**src/rtl/fphub_pkg.sv**
```systemverilog
// Shared definitions for the square-root hub arbiter: default float field widths,
// bus width helper and the arbiter FSM state encoding.
package fphub_pkg;

  localparam int M_DEFAULT = 23;
  localparam int E_DEFAULT = 8;

  function automatic int fp_width(input int m, input int e);
    return m + e + 1;
  endfunction

  typedef enum logic [1:0] {
    ST_IDLE  = 2'd0,
    ST_ISSUE = 2'd1,
    ST_WAIT  = 2'd2,
    ST_RESP  = 2'd3
  } arb_state_e;

endpackage

```
**src/rtl/fphub_rr_pick.sv**
```systemverilog
// Round-robin picker: grants the first asserted request at or above the pointer,
// wrapping around, and reports the winner's index.
module fphub_rr_pick
  import fphub_pkg::*;
#(
  parameter  int N  = 4,
  localparam int IW = $clog2(N)
) (
  input  logic [N-1:0]  req_i,
  input  logic [IW-1:0] ptr_i,
  output logic [N-1:0]  gnt_o,
  output logic [IW-1:0] idx_o
);

  logic [IW:0]   sum;
  logic [IW-1:0] cand;

  // Walk offsets from farthest to nearest so the nearest asserted request wins.
  always_comb begin
    gnt_o = '0;
    idx_o = '0;
    sum   = '0;
    cand  = '0;
    for (int k = N - 1; k >= 0; k--) begin
      sum  = {1'b0, ptr_i} + (IW+1)'(k);
      cand = (sum >= (IW+1)'(N)) ? IW'(sum - (IW+1)'(N)) : sum[IW-1:0];
      if (req_i[cand]) begin
        gnt_o       = '0;
        gnt_o[cand] = 1'b1;
        idx_o       = cand;
      end
    end
  end

endmodule

```
**src/rtl/fphub_sqrt_arbiter.sv**
```systemverilog
// Arbitrates NREQ requesters onto one external square-root unit, one operation at a time,
// with a watchdog on the unit's done pulse.
//   state    | meaning
//   ST_IDLE  | offer round-robin grant, latch operand and id on handshake
//   ST_ISSUE | pulse sq_start once the unit is not busy
//   ST_WAIT  | wait for sq_finish or watchdog expiry
//   ST_RESP  | hold response until rsp_ready
module fphub_sqrt_arbiter
  import fphub_pkg::*;
#(
  parameter  int M       = M_DEFAULT,
  parameter  int E       = E_DEFAULT,
  parameter  int NREQ    = 4,
  parameter  int TIMEOUT = 64,
  localparam int W       = fp_width(M, E),
  localparam int IW      = $clog2(NREQ),
  localparam int CW      = $clog2(TIMEOUT + 1)
) (
  input  logic              clk,
  input  logic              rst_l,
  input  logic [NREQ-1:0]   req_valid,
  input  logic [NREQ*W-1:0] req_x,
  output logic [NREQ-1:0]   req_ready,
  output logic              rsp_valid,
  input  logic              rsp_ready,
  output logic [IW-1:0]     rsp_id,
  output logic [W-1:0]      rsp_res,
  output logic              rsp_err,
  output logic              sq_start,
  output logic [W-1:0]      sq_x,
  input  logic [W-1:0]      sq_res,
  input  logic              sq_finish,
  input  logic              sq_computing
);

  arb_state_e    state_q, state_d;
  logic [IW-1:0] ptr_q, ptr_d;
  logic [W-1:0]  op_q, op_d;
  logic [IW-1:0] id_q, id_d;
  logic [CW-1:0] cnt_q, cnt_d;
  logic [W-1:0]  res_q, res_d;
  logic          err_q, err_d;

  logic [NREQ-1:0] gnt;
  logic [IW-1:0]   gidx;
  logic            accept;

  fphub_rr_pick #(.N(NREQ)) u_pick (
    .req_i (req_valid),
    .ptr_i (ptr_q),
    .gnt_o (gnt),
    .idx_o (gidx)
  );

  // Grant is masked by reset so req_ready reads zero while rst_l is low.
  assign req_ready = (state_q == ST_IDLE && rst_l) ? gnt : '0;
  assign accept    = |(req_valid & req_ready);
  assign sq_start  = (state_q == ST_ISSUE) && !sq_computing;
  assign sq_x      = op_q;
  assign rsp_valid = (state_q == ST_RESP);
  assign rsp_id    = id_q;
  assign rsp_res   = res_q;
  assign rsp_err   = err_q;

  always_comb begin
    state_d = state_q;
    ptr_d   = ptr_q;
    op_d    = op_q;
    id_d    = id_q;
    cnt_d   = cnt_q;
    res_d   = res_q;
    err_d   = err_q;
    case (state_q)
      ST_IDLE: begin
        if (accept) begin
          op_d    = req_x[gidx*W +: W];
          id_d    = gidx;
          ptr_d   = (gidx == IW'(NREQ - 1)) ? '0 : gidx + 1'b1;
          state_d = ST_ISSUE;
        end
      end
      ST_ISSUE: begin
        if (!sq_computing) begin
          cnt_d   = '0;
          state_d = ST_WAIT;
        end
      end
      ST_WAIT: begin
        // A done pulse on the last watchdog cycle still counts as a result.
        if (sq_finish) begin
          res_d   = sq_res;
          err_d   = 1'b0;
          state_d = ST_RESP;
        end else if (cnt_q == CW'(TIMEOUT - 1)) begin
          res_d   = '0;
          err_d   = 1'b1;
          state_d = ST_RESP;
        end else begin
          cnt_d = cnt_q + 1'b1;
        end
      end
      ST_RESP: begin
        if (rsp_ready) state_d = ST_IDLE;
      end
      default: state_d = ST_IDLE;
    endcase
  end

  always_ff @(posedge clk or negedge rst_l) begin
    if (!rst_l) begin
      state_q <= ST_IDLE;
      ptr_q   <= '0;
      op_q    <= '0;
      id_q    <= '0;
      cnt_q   <= '0;
      res_q   <= '0;
      err_q   <= 1'b0;
    end else begin
      state_q <= state_d;
      ptr_q   <= ptr_d;
      op_q    <= op_d;
      id_q    <= id_d;
      cnt_q   <= cnt_d;
      res_q   <= res_d;
      err_q   <= err_d;
    end
  end

endmodule
```
**config.mk**
```make
export PLATFORM = ihp-sg13g2
export DESIGN_NAME = fphub_sqrt_arbiter
export DESIGN_NICKNAME = d
export VERILOG_FILES = /design/src/rtl/fphub_pkg.sv /design/src/rtl/fphub_rr_pick.sv /design/src/rtl/fphub_sqrt_arbiter.sv
export SDC_FILE = /design/constraint.sdc
export NUM_CORES = 1
export LEC_CHECK = 0
export ABC_CLOCK_PERIOD_IN_PS = 3200
export BUFFER_PORTS_ARGS = -buffer_cell sg13g2_buf_2
export CELL_PAD_IN_SITES_DETAIL_PLACEMENT = 2
export CELL_PAD_IN_SITES_GLOBAL_PLACEMENT = 2
export CORE_MARGIN = 22
export CORE_UTILIZATION = 33
export CTS_CLUSTER_SIZE = 6
export DETAILED_ROUTE_END_ITERATION = 16
export PLACE_DENSITY = 0.95
export REMOVE_ABC_BUFFERS = 1
export SLEW_MARGIN = 20
export SYNTH_ARGS = -nofsm -noshare
export SYNTH_HDL_FRONTEND = slang
export SYNTH_SLANG_ARGS = --single-unit
```
**constraint.sdc**
```tcl
create_clock -name clk -period 3.2 [get_ports clk]
set_clock_uncertainty 0.15 [all_clocks]
set_input_delay 0.96 -clock clk [delete_from_list [all_inputs] [get_ports clk]]
set_output_delay 0.96 -clock clk [all_outputs]
set_load 0.05 [all_outputs]
```
* Word level (Yosys, flattened, before mapping)
Cells that the tools add are included.
Storage, ports and cells: register bits 78, input bits 169, word-level logic and storage cells 100
Operators by class: $add $sub $neg 9, magnitude comparators 12, equality and inequality tests 11, shifts and indexed selects 1, mux-type cells 44, bitwise gates (word level) 1, reductions and logical operators 15
Operators by type and width (number):
- $shiftx 128x8->32 | 1
- $mux 32 | 2
- $mux 2 | 14
- $mux 7 | 3
- $mux 4 | 5
- $pmux 7 s2 | 1
- $lt 2x3->1 const B | 4
- $mux 1 | 10
- $ge 3x3->1 const B | 3
- $bmux 1 s2 | 4
- $demux 1 s2 | 4
- $ge 2x1->1 const B | 4
- $ne 2x2->1 const B | 4
- $pmux 2 s4 | 1
- $reduce_and 4->1 | 2
- $sub 2x1->2 const B | 4
- $add 7x1->7 const B | 1
- $eq 7x6->1 const B | 1
- $add 2x2->3 const B | 2
- $eq 2x2->1 const B | 3
- $logic_and 1x1->1 | 6
- $and 4x4->4 | 1
- $reduce_and 2->1 | 2
- $reduce_bool 2->1 | 2
- other kinds (9) | 9

* Logic depth before layout (Yosys ltp)
Gate-level depths: netlist (run 1).
depth in word-level cells 16, depth in mapped cells 7

* Cells and area by module
Synthesis (run 1) repeated with hierarchy kept, for this count alone.
Unflattened totals: cells, all modules 327, area total of the unflattened synthesis 7489.7 um^2
By module, submodules not included:
- fphub_sqrt_arbiter | instances 1, cells an instance 296, area each 7192.1 um^2, seq. area each 3821.1 um^2
- fphub_rr_pick | instances 1, cells an instance 31, area each 297.6 um^2, seq. area each 0.0 um^2

* Worst setup path before layout (run 1)
No wires, ideal clock.
kind input -> output, start input req_valid[0], end output req_ready[3], arrival 1752 ps, required time 2090 ps, path slack 338 ps, stages 6, path buffers 2, cell sequence nand2_1 nand3b_1 a22oi_1 buf_2 buf_2 and4_1
Between the ends: word-level cells in the longest chain between the ends 7, elaborated cells between the ends (all ways) 13, classes of those cells mux (13)
RTL lines:
- from (decl) | line fphub_sqrt_arbiter.sv:21 | input logic [NREQ-1:0] req_valid,
- $bmux 1 s2 | line fphub_rr_pick.sv:27 | if (req_i[cand]) begin
- $mux 1 (implied by the code) | line fphub_rr_pick.sv:27
- $mux 4 (3 in series) | line fphub_rr_pick.sv:27
- $mux 4 * | line fphub_rr_pick.sv:27
- $mux 4 * | line fphub_sqrt_arbiter.sv:56 | assign req_ready = (state_q == ST_IDLE && rst_l) ? gnt : '0;
- to (decl) | line fphub_sqrt_arbiter.sv:23 | output logic [NREQ-1:0] req_ready,
Mark *: on every way between the ends. The rest lies on a longest branch, timed or not. The select of a mux whose other input is x is not followed.

* Worst setup path in the final report (run 1)
Ends and elaborated chain as after synthesis.

==> impl_metrics.py, run 1 <==
metrics = {
    "grt": {
        "antenna_violations_before_repair": 0,
        "pin_count_of_the_biggest_net_entering_global_routing": 17,
        "wire_length_of_the_first_global_routing_pass_um": 35000,
        "via_count_of_the_first_global_routing_pass": 4111,
        "grtUsageTotal_pct": 8.73,
        "global_route.overflow_total": 0,
    },
    "worst_hold_path": {
        "hold-path-cell-count": 2,
        "worstHoldPathType": "reg -> reg",
        "hold_path_startpoint": "rsp_err$_DFFE_PN0P_",
    },
    "pwr": {
        "total_power_mw": 5.32,
        "power_switching_mw": 1.79,
        "power.combinational.fraction_pct": 39.8,
        "p_int_mw": 3.53,
        "power.density_nw_per_um2": 520,
        "p_seq_share_pct": 40.1,
        "power.ir.vdd_worst_mv": 6.79,
        "power.share.clock_pct": 20.1,
        "netSwitchingFraction_pct": 33.7,
        "leakage_nw": 804,
    },
    "sta": {
        "grt_setup_unrepaired": "no",
        "slew-limit-headroom_pct": 82.9,
        "max_slew.worst_pin.slew_ns": 0.429,
        "maxClockFrequency_ghz": 0.345,
        "final_number_of_hold_violating_endpoints": 0,
        "share_of_the_clock_period_used_by_the_worst_path_pct": 90.5,
        "drv_fanout": 1,
        "fin_tns_setup_ns": 0,
        "worst_slack_ns": 0.303,
        "hold_ws_ns": 0.141,
        "finalMaxSlewViolations": 0,
        "finish_stage_setup_viols": 0,
        "post-route-min-period_ns": 2.90,
    },
    "placement": {
        "placed_area_um2": 9470,
        "pre_cts_ws_ns": 0.268,
        "detailedPlacementHpwl_um": 21000,
        "finalWeightedCongestion": 0.694,
        "placement.io_buffers": 241,
        "dp_cells": 579,
    },
    "yosys": {
        "post_synthesis_share_of_cell_area_spent_on_and_or_nand_and_nor_gates_pct": 5.96,
        "yosys_warnings": 1,
        "main_combinational_cell_family_by_area_after_synthesis": "multiplexers",
        "synthesis.instances": 322,
        "synth_xor_area_share_pct": 0,
        "synth-compound-area-share_pct": 9.17,
        "synth.mux.area_fraction_pct": 24.5,
        "synth.distinct_cells": 30,
        "mappedNetlistArea_um2": 7430,
        "synth-seq-cells": 78,
        "synthesis.area_per_instance_um2": 23.1,
        "ys_seq_area_share_pct": 51.5,
    },
    "clock_network": {
        "clock_latency_ns": 0.29,
        "tritoncts.num_buffers": 17,
        "maximum_clock_insertion_buffer_count": 2,
        "cts_hold_repair.buffers": 0,
        "cts_repair_resize_count": 0,
        "cts-root-buf": "buf_8",
        "h-tree-depth": 4,
        "tritoncts_num_sinks": 78,
        "cts_setup_buffers": 0,
        "tritoncts": "done",
        "clkSlewWorstSetupHoldPaths_ns": 0.03,
    },
    "finish": {
        "final_cells": 598,
        "layout-area-overhead-vs-synth_pct": 37.8,
        "postLayoutCoreUtil_pct": 46.4,
        "layout.area.seq_um2": 3820,
        "drive_gt1_share_pct": 44.8,
        "antenna_cells": 0,
        "footprint_of_the_multi_input_gates_um2": 2940,
        "layout.filler_cells": 1384,
        "final_nets": 767,
        "postLayoutCellArea_um2": 10200,
    },
    "detailed_routing": {
        "route.detailed.vias_per_inst": 6.07,
        "dr.pass1.iters": 4,
        "drt_iter0_markers": 199,
        "dr_total_vias": 3627,
        "final_routed_wirelength_um": 24600,
        "post_drt_wl_per_cell_um": 41.1,
        "drt.antenna.violating_nets": 0,
        "remaining_drc_errors": 0,
    },
    "critical_path": {
        "critPathMostFrequentCell": "buf_2",
        "required_ns": 2.09,
        "worst-r2r-setup-slack_ns": 0.94,
        "critical-path-slowest-cell": "and4_1",
        "critPathCapture": "req_ready[3]",
        "crit_path_max_fanout": 7,
        "r2r-end": "sq_x[7]$_DFFE_PN0P_",
        "reg2reg_depth": 9,
        "worstSetupStartpointType": "input pin",
        "crit_type": "in -> out",
        "cp_cell_sequence": "buf_2 > nand2_1 > nand3b_1 > a22oi_1 > and4_1 > buf_2",
        "timing.critical_path.max_delay_family": "simple AND/OR/NAND/NOR gates",
        "timing.critical_path.buf_inv": 2,
        "setup.worst_path.end_class": "output pin",
        "cp_depth": 6,
        "critPathLaunch": "req_valid[0]",
        "critical-path-max-stage-delay_ns": 0.21,
        "critical_path_arrival_ns": 1.79,
        "r2r_start": "ptr_q[1]$_DFFE_PN0P_",
    },
    "floorplanning": {
        "floorplan.tapcells": 0,
        "starting_density_of_the_core_pct": 33.6,
        "design.die.area_um2": 37600,
        "fp-row-count": 39,
        "die_height_um": 194,
        "fp.dieW_um": 194,
        "standard_cell_core_area_um2": 22100,
        "floorplan.io_pins": 242,
    },
    "outcome": {
        "failing_checks": "max-fanout violations",
        "status": "finished with violations",
    },
    "job": {
        "cap_viol_max_count": 0,
    },
}
## cells in the final DEF (no fill, tap or decap), types with 2 or more instances in the layout
cell / n
buf_2: 243
dfrbpq_1: 78
inv_1: 45
a22oi_1: 38
buf_1: 35
mux2_1: 33
mux4_1: 32
buf_16: 16
o21ai_1: 13
nor2_1: 10
nand2_1: 10
a21oi_1: 8
or2_1: 5
nand2b_1: 5
a21o_1: 5
nor3_2: 3
and2_1: 3
nor4_1: 3
nor2_2: 2
nand3_1: 2
## cell usage after synthesis
library cell	n	area share, %
or2_1	5	0.61
nand2_2	1	0.15
inv_4	1	0.15
nand3b_1	1	0.17
nor2_1	10	0.98
nand2_1	10	0.98
mux2_1	33	8.1
nor4_1	3	0.44
and4_1	1	0.20
nor2_2	2	0.29
a21oi_1	8	0.98
inv_1	43	3.2
nand4_1	1	0.15
buf_1	1	0.098
o21ai_1	13	1.6
nand3_1	2	0.24
buf_8	7	2.2
mux4_1	32	16
dfrbpq_1	78	51
nor3_1	1	0.12
buf_2	8	0.98
a21o_1	5	0.86
buf_4	2	0.39
and2_1	3	0.37
a22oi_1	38	5.6
inv_2	1	0.098
nand2b_1	5	0.61
a221oi_1	1	0.20
nor3_2	3	0.66
buf_16	3	1.8
## how the worst min path moves through the flow
| stage | to | slack (ns) |
|---|---|---|
| 5_1_grt | rsp_err$_DFFE_PN0P_ | 0.15 |
| 2_1_floorplan | cnt_q[6]$_DFFE_PN0P_ | 0.11 |
| 3_5_place_dp | cnt_q[6]$_DFFE_PN0P_ | 0.13 |
| 3_3_place_gp | cnt_q[6]$_DFFE_PN0P_ | 0.12 |
| 6_report | rsp_err$_DFFE_PN0P_ | 0.14 |
| 4_1_cts | rsp_id[1]$_DFFE_PN0P_ | 0.14 |
## worst min-delay path, cell delays in order, from the launching register on
cell	delay, ns
dfrbpq_1	0.17
inv_1	0.03
a21oi_1	0.05
## routing by layer
metal	share of wire, %	vias up	wire [um]	global-route usage (%)
Metal1	-	1818	-	-
Metal2	52	1771	12700	21.2
Metal3	47	38	11600	14.4
Metal4	1.4	0	336	0.0969
Metal5	0	-	0	0
## sequential cells by signal, summed over array words and instances (netlist names)
name and count:
cnt_q 7, ptr_q 2, rsp_err 1, rsp_id 2, rsp_res 32, sq_x 32, state_q 2
## power by group through the flow
stage	combinational [mW]	clock, mW	sequential [mW]
after global routing	2.25	1.12	2.17
after global placement	2.05	0	2.12
after CTS	2.14	1.09	2.14
final	2.12	1.07	2.13
after floorplan	0.884	0	2.74
after detailed placement	2.13	0	2.14
## logic make-up after synthesis
logic type / count (synthesis)
multiplexers: 65
AND/OR/NAND/NOR: 48
buffers and inverters: 66
AO/OA/AOI/OAI: 65
flip-flops: 78
## final cells by class
type                            instances  area share [%]
Inverter                               45            2.46
Timing Repair Buffer                  278            24.0
Multi-Input combinational cell        178            28.8
Clock buffer                           17            7.32
Sequential cell                        78            37.3
Clock inverter                          2           0.106
(Power assumes the default switching activity.)
==> inputs of run 2 (changes only) <==
CORE_MARGIN = unset   (was 22)
HOLD_SLACK_MARGIN = 0.06   (was unset)
==> run 2 against run 1 <==
- the flow still finishes with violations (max-fanout violations)
- wire length shrank 5.0%
- hold slack got worse by 0.0097 ns
- via count is 0.94% higher
- cell count is 1.0% higher
- sequential share of layout area down 0.15 points
- combinational power hardly changed
- critical path type unchanged
- largest power group unchanged
==> impl_metrics.py, run 2 (synthesis results as in run 1) <==
metrics = {
    "outcome": {
        "status": "finished with violations",
        "failing_checks": "max-fanout violations",
    },
    "pwr": {
        "power.combinational.fraction_pct": 40.0,
        "total_power_mw": 5.32,
        "p_int_mw": 3.53,
        "leakage_nw": 800,
        "power_switching_mw": 1.78,
        "power.share.clock_pct": 19.9,
        "power.ir.vdd_worst_mv": 4.70,
        "netSwitchingFraction_pct": 33.6,
        "p_seq_share_pct": 40.0,
        "power.density_nw_per_um2": 517,
    },
    "clock_network": {
        "tritoncts.num_buffers": 17,
        "tritoncts": "done",
        "cts-root-buf": "buf_8",
        "clock_latency_ns": 0.29,
        "maximum_clock_insertion_buffer_count": 2,
        "cts_hold_repair.buffers": 0,
        "tritoncts_num_sinks": 78,
        "cts_setup_buffers": 0,
        "cts_repair_resize_count": 0,
        "clkSlewWorstSetupHoldPaths_ns": 0.03,
        "h-tree-depth": 4,
    },
    "sta": {
        "worst_slack_ns": 0.363,
        "finalMaxSlewViolations": 0,
        "share_of_the_clock_period_used_by_the_worst_path_pct": 88.7,
        "post-route-min-period_ns": 2.84,
        "drv_fanout": 1,
        "final_number_of_hold_violating_endpoints": 0,
        "maxClockFrequency_ghz": 0.352,
        "finish_stage_setup_viols": 0,
        "grt_setup_unrepaired": "no",
        "slew-limit-headroom_pct": 80.2,
        "max_slew.worst_pin.slew_ns": 0.497,
    },
    "detailed_routing": {
        "drt_iter0_markers": 157,
        "dr_total_vias": 3661,
        "highest-signal-layer": "Metal4",
        "drt.antenna.violating_nets": 0,
        "wl_metal2_um": 12600,
        "detailroute.wirelength.metal4_um": 191,
        "route.detailed.vias_per_inst": 6.06,
        "final_routed_wirelength_um": 23400,
        "post_drt_wl_per_cell_um": 38.7,
        "dr.pass1.iters": 4,
        "remaining_drc_errors": 0,
        "routed-wl-metal3_um": 10600,
    },
    "grt": {
        "pin_count_of_the_biggest_net_entering_global_routing": 17,
        "global_route.overflow_total": 0,
        "wire_length_of_the_first_global_routing_pass_um": 34400,
        "grtUsageTotal_pct": 9.13,
        "via_count_of_the_first_global_routing_pass": 4178,
        "antenna_violations_before_repair": 0,
    },
    "critical_path": {
        "setup.worst_path.end_class": "output pin",
        "crit_path_max_fanout": 7,
        "worstSetupStartpointType": "input pin",
        "cp_cell_sequence": "buf_2 > nand2_1 > nand3b_1 > a22oi_1 > and4_1 > buf_2",
        "critical-path-slowest-cell": "and4_1",
        "required_ns": 2.09,
        "critPathMostFrequentCell": "buf_2",
        "critical-path-max-stage-delay_ns": 0.20,
        "critical_path_arrival_ns": 1.73,
        "crit_type": "in -> out",
    },
    "finish": {
        "layout-area-overhead-vs-synth_pct": 38.4,
        "footprint_of_the_multi_input_gates_um2": 2940,
        "drive_gt1_share_pct": 44.2,
        "final_nets": 773,
        "mostFrequentLayoutCell": "buf_2",
        "antenna_cells": 0,
        "layout.filler_cells": 1376,
        "layout.area.seq_um2": 3820,
        "mostFrequentLayoutCells": "buf_2 (242), dfrbpq_1 (78), inv_1 (45), buf_1 (42), a22oi_1 (38)",
    },
    "job": {
        "cap_viol_max_count": 0,
    },
    "floorplanning": {
        "starting_density_of_the_core_pct": 33.7,
        "floorplan.io_pins": 242,
        "fp.dieW_um": 185,
        "die_height_um": 185,
        "design.die.area_um2": 34200,
        "standard_cell_core_area_um2": 22000,
        "floorplan.tapcells": 0,
        "fp-row-count": 39,
    },
    "worst_hold_path": {
        "worstHoldPathType": "reg -> reg",
    },
    "placement": {
        "detailedPlacementHpwl_um": 19700,
        "placement.io_buffers": 241,
        "finalWeightedCongestion": 0.671,
        "pre_cts_ws_ns": 0.347,
    },
}
run 2: changes by cell type in the layout (fill, tap and decap cells not counted), sizes merged:
cell,change
buf,+6
run 2: final timing paths:
path	from	to	slack [ns]	cells past startpoint
min	cnt_q[6]$_DFFE_PN0P_	cnt_q[6]$_DFFE_PN0P_	0.13	2
max	req_valid[0]	req_ready[3]	0.36	6
max reg2reg	ptr_q[1]$_DFFE_PN0P_	sq_x[8]$_DFFE_PN0P_	1.09	8
max in group asynchronous	rst_l	rsp_res[28]$_DFFE_PN0P_	1.06	6
min reg2reg	cnt_q[6]$_DFFE_PN0P_	cnt_q[6]$_DFFE_PN0P_	0.13	2
min in group asynchronous	rst_l	rsp_id[1]$_DFFE_PN0P_	0.77	1
run 2: layout make-up:
| class | instances | area share (%) |
|---|---|---|
| multi-input cells | 178 | 28.6 |
| inverters | 45 | 2.45 |
| repair buffers | 284 | 24.3 |
| clock inverters | 2 | 0.106 |
| clock buffers | 17 | 7.29 |
| flip-flops and latches | 78 | 37.2 |
run 2: metal layers:
layer	up-vias	track usage (%)
Metal1	1835	-
Metal4	0	0
Metal3	29	14.6
Metal5	-	0
Metal2	1797	22.8
run 2: critical path: cells and delay by family:
| family | cells | cell delay [ns] |
|---|---|---|
| compound gates | 1 | 0.15 |
| buf+inv | 2 | 0.24 |
| simple gates | 3 | 0.37 |
run 2: power by group through the flow:
stage | Sequential (mW) | Clock [mW] | Combinational [mW]
3_3_place_gp | 2.12 | 0 | 2.05
6_report | 2.13 | 1.06 | 2.13
2_1_floorplan | 2.74 | 0 | 0.884
3_5_place_dp | 2.14 | 0 | 2.13
4_1_cts | 2.13 | 1.08 | 2.15
5_1_grt | 2.17 | 1.11 | 2.25
run 2: metrics by stage:
stage	std cells	hold slack, ns	TNS, ns	utilization, %	instance area, um^2
2_1_floorplan	301	0.106	-9.69	-	7020
3_3_place_gp	584	0.118	0	43.2	9510
3_5_place_dp	585	0.127	0	43.2	9520
4_1_cts	604	0.135	0	46.7	10300
5_1_grt	604	0.151	0	46.7	10300
6_report	604	0.132	0	46.7	10300
==> inputs of run 3 (changes only) <==
RECOVER_POWER = 100   (was unset)
==> run 3 against run 2 <==
- the run still ends with max-fanout violations unresolved
- core utilization decreased by 0.68 points
- sequential cell count unchanged
- power decreased by 1.9%
- sequential share of layout area up 0.55 points
- cell area down 1.4%
==> impl_metrics.py, run 3 (synthesis results as in run 1) <==
metrics = {
    "finish": {
        "layout-area-overhead-vs-synth_pct": 36.4,
        "final_nets": 773,
        "final_cells": 604,
        "layout.filler_cells": 1393,
        "drive_gt1_share_pct": 31.1,
        "antenna_cells": 0,
        "mostFrequentLayoutCells": "buf_2 (165), buf_1 (119), dfrbpq_1 (78), inv_1 (46), a22oi_1 (38)",
        "mostFrequentLayoutCell": "buf_2",
    },
    "critical_path": {
        "critical_path_arrival_ns": 1.83,
        "reg2reg_depth": 8,
        "setup.worst_path.end_class": "output pin",
        "crit_type": "in -> out",
        "worstSetupStartpointType": "input pin",
        "required_ns": 2.09,
        "crit_path_max_fanout": 7,
    },
    "worst_hold_path": {
        "hold-path-cell-count": 2,
        "worstHoldPathType": "reg -> reg",
    },
    "sta": {
        "slew-limit-headroom_pct": 81.4,
        "drv_fanout": 1,
        "finalMaxSlewViolations": 0,
        "post-route-min-period_ns": 2.94,
        "finish_stage_setup_viols": 0,
        "final_number_of_hold_violating_endpoints": 0,
        "max_slew.worst_pin.slew_ns": 0.467,
        "share_of_the_clock_period_used_by_the_worst_path_pct": 91.9,
        "maxClockFrequency_ghz": 0.340,
        "grt_setup_unrepaired": "no",
        "hold_ws_ns": 0.132,
    },
    "floorplanning": {
        "starting_density_of_the_core_pct": 33.7,
        "die_height_um": 185,
        "fp-row-count": 39,
        "fp.dieW_um": 185,
        "design.die.area_um2": 34200,
        "floorplan.io_pins": 242,
        "floorplan.tapcells": 0,
        "standard_cell_core_area_um2": 22000,
    },
    "job": {
        "cap_viol_max_count": 0,
    },
    "detailed_routing": {
        "drt.antenna.violating_nets": 0,
        "drt_iter0_markers": 184,
        "remaining_drc_errors": 0,
        "highest-signal-layer": "Metal4",
        "wl_metal2_um": 12500,
        "detailroute.wirelength.metal4_um": 162,
        "post_drt_wl_per_cell_um": 38.5,
        "final_routed_wirelength_um": 23300,
        "dr_total_vias": 3649,
        "dr.pass1.iters": 4,
        "route.detailed.vias_per_inst": 6.04,
        "routed-wl-metal3_um": 10600,
    },
    "placement": {
        "detailedPlacementHpwl_um": 19700,
        "finalWeightedCongestion": 0.671,
        "dp_cells": 585,
        "placement.io_buffers": 241,
    },
    "pwr": {
        "power.density_nw_per_um2": 515,
        "leakage_nw": 803,
        "power.ir.vdd_worst_mv": 5.27,
    },
    "clock_network": {
        "cts_setup_buffers": 0,
        "cts_repair_resize_count": 0,
        "tritoncts_num_sinks": 78,
        "tritoncts": "done",
        "clock_latency_ns": 0.29,
        "cts-root-buf": "buf_8",
        "h-tree-depth": 4,
        "cts_hold_repair.buffers": 0,
        "clkSlewWorstSetupHoldPaths_ns": 0.03,
        "maximum_clock_insertion_buffer_count": 2,
        "tritoncts.num_buffers": 17,
    },
    "outcome": {
        "status": "finished with violations",
        "failing_checks": "max-fanout violations",
    },
    "grt": {
        "pin_count_of_the_biggest_net_entering_global_routing": 17,
        "via_count_of_the_first_global_routing_pass": 4178,
        "wire_length_of_the_first_global_routing_pass_um": 34400,
        "grtUsageTotal_pct": 9.13,
        "global_route.overflow_total": 0,
        "antenna_violations_before_repair": 0,
    },
}
==> run 3: cell types whose count changed in the layout (fill, tap and decap cells not counted) <==
cell and delta:
buf_1 +77, buf_2 -77, inv_1 +1, inv_4 -1, nand2_1 +1, nand2_2 -1
==> run 3: layout make-up <==
type	instances	area (um^2)	area share (%)
inverter	45	247	2.44
clock inverter	2	10.9	0.107
multi-input combinational	178	2940	29.0
clock buffer	17	749	7.40
sequential	78	3820	37.7
timing repair buffer	284	2360	23.3
==> run 3: layer usage <==
metal	track usage, %	up-vias
Metal4	0	0
Metal3	14.6	27
Metal5	0	-
Metal2	22.8	1788
Metal1	-	1834
==> run 3: worst paths after layout <==
check                      slack, ns                  from                      end
hold reg to reg                 0.13  cnt_q[6]$_DFFE_PN0P_     cnt_q[6]$_DFFE_PN0P_
max in group asynchronous       1.00                 rst_l  rsp_res[28]$_DFFE_PN0P_
setup / recovery                0.26          req_valid[0]             req_ready[3]
setup reg to reg                1.09  ptr_q[1]$_DFFE_PN0P_      sq_x[8]$_DFFE_PN0P_
hold / removal                  0.13  cnt_q[6]$_DFFE_PN0P_     cnt_q[6]$_DFFE_PN0P_
min in group asynchronous       0.84                 rst_l    rsp_id[1]$_DFFE_PN0P_
==> run 3: through the flow <==
step                      TNS [ns]  instance area (um^2)  worst slack, ns  utilization, %  power (mW)
after floorplan              -9.69                  7020            -1.08               -        3.62
after global placement           0                  9510            0.418            43.2        4.16
after detailed placement         0                  9520            0.347            43.2        4.27
after CTS                        0                 10300            0.341            46.7        5.36
after global routing             0                 10100            0.166            46.0        5.44
final                            0                 10100            0.260            46.0        5.22
==> run 3: power breakdown <==
part / internal (mW) / switching [mW] / total (mW)
Sequential: 1.95 / 0.173 / 2.12
Clock: 0.748 / 0.314 / 1.06
Combinational: 0.742 / 1.29 / 2.03
==> run 3: critical path, stage by stage <==
cell and delay [ns]:
buf_1 0.12, nand2_1 0.08, nand3b_1 0.12, a22oi_1 0.15, and4_1 0.20, buf_1 0.21
